$ cat src/rtl/gc_ram_scheduler.sv
// gc_ram_scheduler: round-robin arbiter for the shared 32-byte SRAM read port.
// Grants one of four controller ports, then acks after READ_LATENCY clocks.
module gc_ram_scheduler #(
   parameter int unsigned READ_LATENCY = 1
) (
   input  logic        clk,
   input  logic        reset,
   input  logic [3:0]  req,
   input  logic [11:0] port_addr,
   output logic [4:0]  ram_addr,
   output logic [3:0]  ack,
   output logic [1:0]  grant,
   output logic        busy
);

   typedef enum logic [1:0] {S_IDLE, S_WAIT, S_ACK} state_t;

   localparam logic [3:0] CNT_INIT = 4'(READ_LATENCY - 1);

   state_t     state, state_nx;
   logic [1:0] last, last_nx;
   logic [1:0] grant_nx, pick;
   logic [3:0] cnt, cnt_nx;
   logic [3:0] ack_nx;
   logic [4:0] addr_nx;
   logic       busy_nx, found;
   logic [2:0] pick_addr;

   // first requesting port after the last one served, wrapping mod 4
   always_comb begin
      pick  = last;
      found = 1'b0;
      for (int i = 1; i <= 4; i++) begin
         if (!found && req[last + 2'(i)]) begin
            pick  = last + 2'(i);
            found = 1'b1;
         end
      end
   end

   // byte address field of the candidate port
   always_comb begin
      pick_addr = port_addr[2:0];
      unique case (pick)
         2'd0: pick_addr = port_addr[2:0];
         2'd1: pick_addr = port_addr[5:3];
         2'd2: pick_addr = port_addr[8:6];
         2'd3: pick_addr = port_addr[11:9];
         default: pick_addr = port_addr[2:0];
      endcase
   end

   // next-state and registered-output logic; abort wins over ack
   always_comb begin
      state_nx = state;
      last_nx  = last;
      cnt_nx   = cnt;
      grant_nx = grant;
      addr_nx  = ram_addr;
      ack_nx   = ack;
      busy_nx  = busy;
      unique case (state)
         S_IDLE: begin
            if (found) begin
               grant_nx = pick;
               addr_nx  = {pick, pick_addr};
               busy_nx  = 1'b1;
               cnt_nx   = CNT_INIT;
               state_nx = S_WAIT;
            end
         end
         S_WAIT: begin
            if (!req[grant]) begin
               busy_nx  = 1'b0;
               last_nx  = grant;
               state_nx = S_IDLE;
            end else if (cnt == 4'd0) begin
               ack_nx   = 4'b0001 << grant;
               state_nx = S_ACK;
            end else begin
               cnt_nx = cnt - 4'd1;
            end
         end
         S_ACK: begin
            if (!req[grant]) begin
               ack_nx   = 4'b0000;
               busy_nx  = 1'b0;
               last_nx  = grant;
               state_nx = S_IDLE;
            end
         end
         default: state_nx = S_IDLE;
      endcase
   end

   // state and output registers; reset favours port 0 first
   always_ff @(posedge clk or negedge reset) begin
      if (!reset) begin
         state    <= S_IDLE;
         last     <= 2'd3;
         cnt      <= 4'd0;
         grant    <= 2'd0;
         ram_addr <= 5'd0;
         ack      <= 4'd0;
         busy     <= 1'b0;
      end else begin
         state    <= state_nx;
         last     <= last_nx;
         cnt      <= cnt_nx;
         grant    <= grant_nx;
         ram_addr <= addr_nx;
         ack      <= ack_nx;
         busy     <= busy_nx;
      end
   end

endmodule

$ cat config.mk
export PLATFORM = asap7
export DESIGN_NAME = gc_ram_scheduler
export DESIGN_NICKNAME = d
export VERILOG_FILES = /design/src/rtl/gc_ram_scheduler.sv
export SDC_FILE = /design/constraint.sdc
export NUM_CORES = 1
export LEC_CHECK = 0
export BUFFER_PORTS_ARGS = -buffer_cell BUFx2_ASAP7_75t_R
export CAP_MARGIN = 15
export CORE_ASPECT_RATIO = 1.75
export CORE_UTILIZATION = 35
export CORNER = TC
export DETAILED_ROUTE_END_ITERATION = 7
export GPL_TIMING_DRIVEN = 0
export HOLD_SLACK_MARGIN = 15.0
export SLEW_MARGIN = 20
export SYNTH_ARGS = -nofsm -noshare
export SYNTH_HDL_FRONTEND = slang
export SYNTH_SLANG_ARGS = --single-unit
$ cat constraint.sdc
# times in ps, capacitances in fF
create_clock -name clk -period 310 [get_ports clk]
set_input_delay 31 -clock clk [delete_from_list [all_inputs] [get_ports clk]]
set_output_delay 31 -clock clk [all_outputs]
set_load 2 [all_outputs]
==> flow_metrics.py, run 1 <==
metrics = {
    "outcome": {
        "outcome": "completed",
    },
    "synth": {
        "average_cell_area_after_synthesis_um2": 0.1353,
        "synth_async_sr_flop_share_pct": 100.0,
        "cell_type_with_the_largest_total_area_after_synthesis": "DFFASRHQNx1",
        "postSynthCellCount": 128,
        "yosysUniqueCellTypes": 28,
        "synth.area.top_cells": "DFFASRHQNx1 (39%), OAI21x1 (8.8%), INVx1 (5.8%)",
        "synth_seq_area_share_pct": 39.39,
        "synth.ff_latch_count": 18,
        "post_synth_most_frequent_cells": "INVx1 (23), DFFASRHQNx1 (18), OAI21x1 (13)",
        "syn_area_um2": 17.32,
        "yosysTopAreaCellShare_pct": 39.39,
        "ys.warnings.count": 1,
        "synth_top_flop_cell": "DFFASRHQNx1",
        "post-synth-top-count-cell": "INVx1",
    },
    "sta": {
        "slew_viol_final": 0,
        "final.hold.worst_slack_ps": 22.07,
        "max_freq_mhz": 3645,
        "rsz_0062_raised_after_global_routing": "false",
        "finalWorstSetupSlack_ps": 35.69,
        "max-slew-margin-rel_pct": 78.07,
        "period_needed_ps": 274.3,
        "setup-violations-final": 0,
        "timing.clock.skew_ps": 4.064,
        "fin_setup_tns_ps": 0,
        "finalHoldViolations": 0,
        "post_route_fraction_of_the_period_consumed_by_the_critical_path_pct": 88.49,
        "worst-slew-pin-transition_ps": 70.19,
    },
    "drt": {
        "drt_pre_antenna_iters": 2,
        "route.antenna.remaining_nets": 0,
        "wl_per_cell_um": 1.385,
        "wl_um": 349,
        "drt-vias-per-instance": 5.254,
        "detail_route.drc_violations": 0,
        "vias": 1324,
        "detailedRoute.firstIterationViolations": 33,
    },
    "placed_design": {
        "place_ws_ps": 33.61,
        "port_bufs": 29,
        "gpl.final_weighted_congestion": 0.5161,
        "dpl.hpwl_um": 285.7,
        "placed_cells": 242,
    },
    "worst_setup_path": {
        "critical_path_arrival_ps": 301,
        "worstSetupStartpointType": "flip-flop",
        "critical_path_peak_fanout": 6,
        "worst-setup-path-type": "flip-flop to flip-flop",
        "cp.required_ps": 336,
        "worst_setup_path_end_kind": "flip-flop",
        "timing.reg2reg.setup_slack_ps": 36,
    },
    "clock_tree": {
        "clk_latency_ps": 45,
        "cts.clk_slew.worst_paths_ps": 30,
        "cts_tree": "done",
        "cts_num_sinks": 18,
        "cts_max_level": 1,
        "post_cts_resized": 0,
        "cts_max_path_buffers": 2,
        "numCtsBuffers": 3,
        "cts_root_buffer": "BUFx2",
    },
    "grt": {
        "grt_util_all_layers_pct": 5.694,
        "grt.overflow.total": 0,
        "grt_start_max_net_pins": 17,
        "first_pass_grt_wire_length_um": 592,
        "first_global_vias": 1368,
    },
    "floorplanning": {
        "floorplan.initialDensity_pct": 36.02,
        "die_h_um": 11.31,
        "floorplan.die.width_um": 7.317,
        "rows": 34,
        "io_pins": 30,
        "design.die.area_um2": 82.72,
        "core-area_um2": 48.08,
    },
    "finish": {
        "multiInputGateArea_um2": 8.442,
        "seqCellArea_um2": 6.823,
        "layout.core_utilization_pct": 47.60,
        "layout-drive-gt1-share_pct": 37.50,
        "syn_to_final_growth_pct": 32.16,
        "fill_cells": 285,
        "num-nets-final": 204,
        "finalNonFillerCells": 252,
        "antenna_cells_inserted": 0,
    },
    "power_and_ir_drop": {
        "vdd_drop_max_mv": 5.033,
        "power.density_nw_per_um2": 18560,
        "power.static_leakage_nw": 14.79,
    },
    "run": {
        "maxCapViolations": 0,
    },
    "worst_hold_path": {
        "holdCritPathClass": "input pin to flip-flop",
    },
}
per-stage QoR:
step	cell area (µm²)	total power [mW]
floorplan	18.06	0.3463
global placement	22.16	0.3937
detailed placement	22.16	0.3979
CTS	22.89	0.4288
global route	22.89	0.4454
finish	22.89	0.4249
flip-flops by register name, indices dropped and copies added (netlist names):
name      cells
ack           4
state         2
ram_addr      5
cnt           4
last          2
busy          1
layout by cell type (no fill, tap or decap), types with 5 or more instances in the layout:
master and instances:
BUFx2 43, OA21x2 8, AND2x2 6, AO21x1 9
TIEHIx1 18, OAI21x1 13, INVx1 23, DFFASRHQNx1 18
OR5x1 5, NAND2x1 9
kinds of logic after synthesis:
group / synth area share [%]
AO/OA/AOI/OAI: 31.06
AND/OR/NAND/NOR: 17.68
buffers and inverters: 11.62
flip-flops: 39.39
other: 0.2525
where the power goes:
group / switching [mW] / leakage, nW / internal, mW
registers: 0.0255 / 3.08 / 0.103
clock network: 0.0200 / 0.205 / 0.0101
logic: 0.144 / 11.5 / 0.123
path summary, 6_finish.rpt:
| path | from | to | depth (start not counted) |
|---|---|---|---|
| min in group asynchronous | reset | last[1] | 4 |
| hold reg to reg | ack[1] | ack[1] | 1 |
| max in group asynchronous | reset | ram_addr[4] | 5 |
| setup / recovery | ram_addr[4] | cnt[1] | 6 |
| setup reg to reg | ram_addr[4] | cnt[1] | 6 |
| hold / removal | port_addr[8] | ram_addr[2] | 4 |
critical path, cell delays in order, from the launching register on:
cell         delay [ps]
DFFASRHQNx1          81
INVx3                19
OA211x2              48
OR5x1                50
BUFx6f               24
AO21x1               26
OAI21x1               9
repair_timing:
action / CTS / global route
hold buffers: 7 / 0
hold endpoints to repair: 21 / 0
setup buffers: 0 / 0
layout make-up:
class                      count  area share [%]
clock buffer                   3          0.9554
multi-input combinational     77           36.88
tap                           68           8.662
buffer                         8           4.076
tie                           18           3.439
sequential                    18           29.81
inverter                      24           4.713
timing repair buffer          36           11.46
routing by layer:
| metal | global-route usage, % | up-vias | routed length, µm |
|---|---|---|---|
| M7 | 0 | - | 0 |
| M6 | 0 | 0 | 0 |
| M5 | 2.186 | 0 | 14 |
| M4 | 1.984 | 13 | 22 |
| M3 | 13.66 | 50 | 207 |
| M2 | 9.421 | 729 | 104 |
| M1 | - | 532 | - |
(Power assumes the default switching activity.)
==> run 2: changes to the inputs <==
CTS_BUF_LIST = BUFx4_ASAP7_75t_R BUFx8_ASAP7_75t_R   (was default)
==> run 2 against run 1 <==
Count of clock-buffer cells in the layout stayed put; cell count stayed put; maximum frequency is 0.84% higher; hold slack worse by 3.7 ps; critical path type unchanged; critical endpoint unchanged.
==> flow_metrics.py, run 2 (synthesis results as in run 1) <==
metrics = {
    "clock_tree": {
        "post_cts_resized": 0,
        "cts_hold_buf": 7,
        "clk_latency_ps": 51,
        "numCtsBuffers": 3,
        "cts_max_path_buffers": 2,
        "cts_max_level": 1,
        "cts.clk_slew.worst_paths_ps": 20,
        "cts_tree": "done",
        "cts_post_setup_buffers_inserted": 0,
        "cts_root_buffer": "BUFx4",
        "cts_num_sinks": 18,
    },
    "sta": {
        "slew_viol_final": 0,
        "rsz_0062_raised_after_global_routing": "false",
        "fin_setup_tns_ps": 0,
        "post_route_fraction_of_the_period_consumed_by_the_critical_path_pct": 87.75,
        "finalWorstSetupSlack_ps": 37.97,
        "finalHoldViolations": 0,
        "timing.clock.skew_ps": 2.707,
        "max-slew-margin-rel_pct": 78.24,
        "setup-violations-final": 0,
        "period_needed_ps": 272.0,
        "worst-slew-pin-transition_ps": 69.63,
        "final.hold.worst_slack_ps": 18.33,
        "max_freq_mhz": 3676,
    },
    "floorplanning": {
        "rows": 34,
        "core-area_um2": 48.08,
        "floorplan.die.width_um": 7.317,
        "die_h_um": 11.31,
        "io_pins": 30,
        "design.die.area_um2": 82.72,
        "floorplan.initialDensity_pct": 36.02,
    },
    "power_and_ir_drop": {
        "power.density_nw_per_um2": 18840,
        "power.static_leakage_nw": 14.94,
        "vdd_drop_max_mv": 6.394,
    },
    "run": {
        "maxCapViolations": 0,
    },
    "finish": {
        "mostFrequentLayoutCell": "BUFx2",
        "fill_cells": 286,
        "finalNonFillerCells": 252,
        "antenna_cells_inserted": 0,
        "syn_to_final_growth_pct": 32.66,
        "multiInputGateArea_um2": 8.442,
        "largest_reg_flops": 5,
        "largestRegisters": "ram_addr x5, ack x4, cnt x4",
        "seqCellArea_um2": 6.823,
        "layout_common_cells": "BUFx2 (40), INVx1 (23), DFFASRHQNx1 (18), TIEHIx1 (18), OAI21x1 (13)",
        "num-nets-final": 204,
        "registers.top_by_ff_count": "ram_addr",
        "layout-drive-gt1-share_pct": 37.50,
    },
    "worst_hold_path": {
        "holdCritPathClass": "input pin to asynchronous set/reset pin",
    },
    "worst_setup_path": {
        "cp.required_ps": 342,
        "worstSetupStartpointType": "flip-flop",
        "worst_setup_path_end_kind": "flip-flop",
        "worst-setup-path-type": "flip-flop to flip-flop",
        "critical_path_peak_fanout": 6,
        "critical_path_arrival_ps": 304,
    },
    "outcome": {
        "outcome": "completed",
    },
    "placed_design": {
        "gpl.final_weighted_congestion": 0.5161,
        "port_bufs": 29,
        "place_ws_ps": 33.61,
        "dpl.hpwl_um": 285.7,
        "placed_cells": 242,
    },
    "drt": {
        "vias": 1320,
        "detailedRoute.firstIterationViolations": 34,
        "wl_per_cell_um": 1.385,
        "drt_pre_antenna_iters": 2,
        "detail_route.drc_violations": 0,
        "wl_um": 349,
        "route.antenna.remaining_nets": 0,
        "drt-vias-per-instance": 5.238,
    },
    "grt": {
        "grt.overflow.total": 0,
        "grt_util_all_layers_pct": 5.694,
        "first_global_vias": 1369,
        "grt_start_max_net_pins": 17,
        "first_pass_grt_wire_length_um": 592,
    },
}
run 2: where the power goes:
| part | leakage (nW) | switching, mW | internal [mW] |
|---|---|---|---|
| Combinational | 11.5 | 0.144 | 0.123 |
| Clock | 0.358 | 0.0201 | 0.0176 |
| Sequential | 3.08 | 0.0255 | 0.103 |
| Total | 14.9 | 0.190 | 0.243 |
run 2: worst paths after layout:
kind                         startpoint           to  slack (ps)  depth (start not counted)
setup reg to reg            ram_addr[4]       cnt[1]          38                          6
max in group asynchronous         reset  ram_addr[4]         232                          5
setup / recovery            ram_addr[4]       cnt[1]          38                          6
hold / removal                    reset      last[1]          18                          4
min in group clk           port_addr[8]  ram_addr[2]          19                          4
hold reg to reg                  ack[1]       ack[1]          56                          1
run 2: per-layer routing:
layer / wire length (µm) / vias to the layer above / share of wire [%] / GRT usage (%)
M1: - / 532 / - / -
M2: 103 / 730 / 30 / 9.421
M3: 208 / 47 / 60 / 13.66
M4: 23 / 11 / 6.6 / 1.984
M5: 14 / 0 / 4.0 / 2.186
M6: 0 / 0 / 0 / 0
M7: 0 / - / 0 / 0
run 2: worst max-delay path, stage by stage (launching register included):
cell	delay (ps)
DFFASRHQNx1	78
INVx3	19
OA211x2	48
OR5x1	50
BUFx6f	24
AO21x1	26
OAI21x1	9
run 2: area by class of cell:
class / count / area share (%)
Buffer: 8 / 4.061
Sequential cell: 18 / 29.70
Tap cell: 68 / 8.629
Multi-Input combinational cell: 77 / 36.74
Clock buffer: 3 / 1.332
Timing Repair Buffer: 36 / 11.42
Inverter: 24 / 4.695
Tie cell: 18 / 3.426
run 2: through the flow:
stage / instance area, µm² / power (mW) / utilization, %
global route: 22.98 / 0.4532 / 47.79
finish: 22.98 / 0.4328 / 47.79
global placement: 22.16 / 0.3937 / 46.09
CTS: 22.98 / 0.4367 / 47.79
floorplan: 18.06 / 0.3463 / -
detailed placement: 22.16 / 0.3979 / 46.09
==> run 3: changes to the inputs <==
==> constraint.sdc (replaced) <==
# times in ps, capacitances in fF
create_clock -name clk -period 310 [get_ports clk]
set_input_delay 46.5 -clock clk [delete_from_list [all_inputs] [get_ports clk]]
set_output_delay 46.5 -clock clk [all_outputs]
set_load 2 [all_outputs]
==> run 3 against run 2 <==
Clock power about the same; sequential cell count did not move; first-iteration DRC count is 21% lower; via count is 0.98% lower; highest routed layer unchanged; combinational power barely moved; power down 0.33%.
==> flow_metrics.py, run 3 (synthesis results as in run 1) <==
metrics = {
    "drt": {
        "wl_um": 339,
        "vias": 1307,
        "m4_wirelength_um": 24,
        "drt-vias-per-instance": 5.313,
        "m3_wire_length_um": 197,
        "route.antenna.remaining_nets": 0,
        "wl_m2_um": 104,
        "wl_per_cell_um": 1.378,
        "detail_route.drc_violations": 0,
        "detailedRoute.firstIterationViolations": 27,
        "drt_pre_antenna_iters": 2,
    },
    "placed_design": {
        "gpl.final_weighted_congestion": 0.5161,
        "dpl.hpwl_um": 285.7,
        "port_bufs": 29,
    },
    "worst_setup_path": {
        "critical_path_arrival_ps": 305,
        "timing.rr.end": "cnt[1]",
        "rr_worst_depth": 6,
        "timing.reg2reg.setup_slack_ps": 38,
        "worstSetupStartpointType": "flip-flop",
        "worstPathBufferInverterCount": 2,
        "cp.required_ps": 343,
        "worst-setup-path-type": "flip-flop to flip-flop",
        "critPathSlowestCell": "DFFASRHQNx1",
        "worst_setup_path_startpoint": "ram_addr[4]",
        "timing.critical_path.max_delay_family": "compound AO/OA/AOI/OAI gates",
        "cpPeakStageDelay_ps": 78,
        "crit_chain": "INVx3 -> OA211x2 -> OR5x1 -> BUFx6f -> AO21x1 -> OAI21x1",
        "worst_setup_path_end_kind": "flip-flop",
        "critical_path_peak_fanout": 6,
        "r2r_startpoint": "ram_addr[4]",
    },
    "grt": {
        "grt_util_all_layers_pct": 5.516,
        "grt.overflow.total": 0,
        "grt_start_max_net_pins": 19,
        "first_pass_grt_wire_length_um": 577,
        "first_global_vias": 1334,
    },
    "sta": {
        "timing.clock.skew_ps": 2.774,
        "finalHoldViolations": 0,
        "slew_viol_final": 0,
        "rsz_0062_raised_after_global_routing": "false",
        "worst-slew-pin-transition_ps": 83.11,
        "setup-violations-final": 0,
        "max_freq_mhz": 3677,
        "fin_setup_tns_ps": 0,
        "max-slew-margin-rel_pct": 74.03,
        "period_needed_ps": 272.0,
        "post_route_fraction_of_the_period_consumed_by_the_critical_path_pct": 87.73,
    },
    "power_and_ir_drop": {
        "power.density_nw_per_um2": 19140,
        "vdd_drop_max_mv": 6.387,
        "cell_internal_pwr_mw": 0.2422,
        "switching_share_pct": 43.85,
        "power.static_leakage_nw": 14.53,
        "net_switching_mw": 0.1892,
        "sequentialPowerShare_pct": 29.7,
        "clkPwrFrac_pct": 8.8,
        "pwr-share-comb_pct": 61.5,
    },
    "floorplanning": {
        "core-area_um2": 48.08,
        "rows": 34,
        "floorplan.die.width_um": 7.317,
        "design.die.area_um2": 82.72,
        "io_pins": 30,
        "die_h_um": 11.31,
        "floorplan.initialDensity_pct": 36.02,
    },
    "finish": {
        "syn_to_final_growth_pct": 30.14,
        "layout.core_utilization_pct": 46.88,
        "mostFrequentLayoutCell": "BUFx2",
        "registers.top_by_ff_count": "ram_addr",
        "fill_cells": 284,
        "layout-drive-gt1-share_pct": 35.39,
        "largestRegisters": "ram_addr x5, ack x4, cnt x4",
        "antenna_cells_inserted": 0,
        "layout_common_cells": "BUFx2 (34), INVx1 (23), DFFASRHQNx1 (18), TIEHIx1 (18), OAI21x1 (13)",
        "largest_reg_flops": 5,
        "num-nets-final": 198,
    },
    "clock_tree": {
        "cts_max_level": 1,
        "cts_root_buffer": "BUFx4",
        "numCtsBuffers": 3,
        "cts_post_setup_buffers_inserted": 0,
        "clk_latency_ps": 51,
        "cts_num_sinks": 18,
        "post_cts_resized": 0,
        "cts_max_path_buffers": 2,
        "cts_tree": "done",
        "cts.clk_slew.worst_paths_ps": 20,
    },
    "run": {
        "maxCapViolations": 0,
    },
    "worst_hold_path": {
        "holdCritPathClass": "input pin to asynchronous set/reset pin",
    },
    "outcome": {
        "outcome": "completed",
    },
}
[run 3: cell count changes in the layout (fill, tap and decap cells not counted)]
| cell | change |
|---|---|
| BUFx2 | -6 |
[run 3: cell type report]
| type | instances | area [µm²] | share of cell area (%) |
|---|---|---|---|
| multi-input combinational | 77 | 8.442 | 37.45 |
| sequential | 18 | 6.823 | 30.27 |
| timing repair buffer | 30 | 2.187 | 9.702 |
| tap | 68 | 1.983 | 8.797 |
| inverter | 24 | 1.079 | 4.787 |
| buffer | 8 | 0.9331 | 4.140 |
| tie | 18 | 0.7873 | 3.493 |
| clock buffer | 3 | 0.3062 | 1.358 |
[run 3: power groups by stage]
stage / clock network (mW) / logic, mW / registers, mW
global placement: 0 / 0.264 / 0.130
detailed placement: 0 / 0.267 / 0.130
global route: 0.0401 / 0.281 / 0.131
CTS: 0.0384 / 0.268 / 0.129
finish: 0.0378 / 0.265 / 0.128
floorplan: 0 / 0.220 / 0.127
[run 3: worst reg2reg max path: stages, from the launching register on]
cell         delay, ps
DFFASRHQNx1         78
INVx3               19
OA211x2             48
OR5x1               50
BUFx6f              24
AO21x1              26
OAI21x1              9
[run 3: how the worst max path moves through the flow]
| stage | endpoint | slack, ps | cells after the start |
|---|---|---|---|
| final | cnt[1] | 38 | 6 |
| after detailed placement | cnt[2] | 34 | 6 |
| after CTS | cnt[1] | 37 | 6 |
| after global placement | cnt[2] | 34 | 6 |
| after global routing | cnt[1] | 29 | 6 |
| after floorplan | cnt[1] | 42 | 6 |
[run 3: metal layers]
layer | track usage (%) | vias up | part of all wire [%]
M7 | 0 | - | 0
M6 | 0 | 0 | 0
M5 | 2.186 | 0 | 3.5
M4 | 1.880 | 11 | 7.1
M3 | 12.83 | 54 | 58
M2 | 9.613 | 722 | 31
M1 | - | 520 | -
[run 3: what timing repair did]
item                                    in CTS  in global routing
hold buffers                                 1                  0
endpoints found under the hold margin       16                  0
endpoints found under the setup margin       0                  0
[run 3: per-stage QoR]
stage               setup WS (ps)  total power [mW]  hold WS, ps  cells  cell area [µm²]
CTS                         37.37            0.4353        19.02    246            22.54
global placement            33.94            0.3937        56.49    242            22.16
floorplan                   41.89            0.3463        19.83    145            18.06
finish                      38.04            0.4314        17.59    246            22.54
global route                29.43            0.4518        19.59    246            22.54
detailed placement          33.61            0.3979        56.96    242            22.16
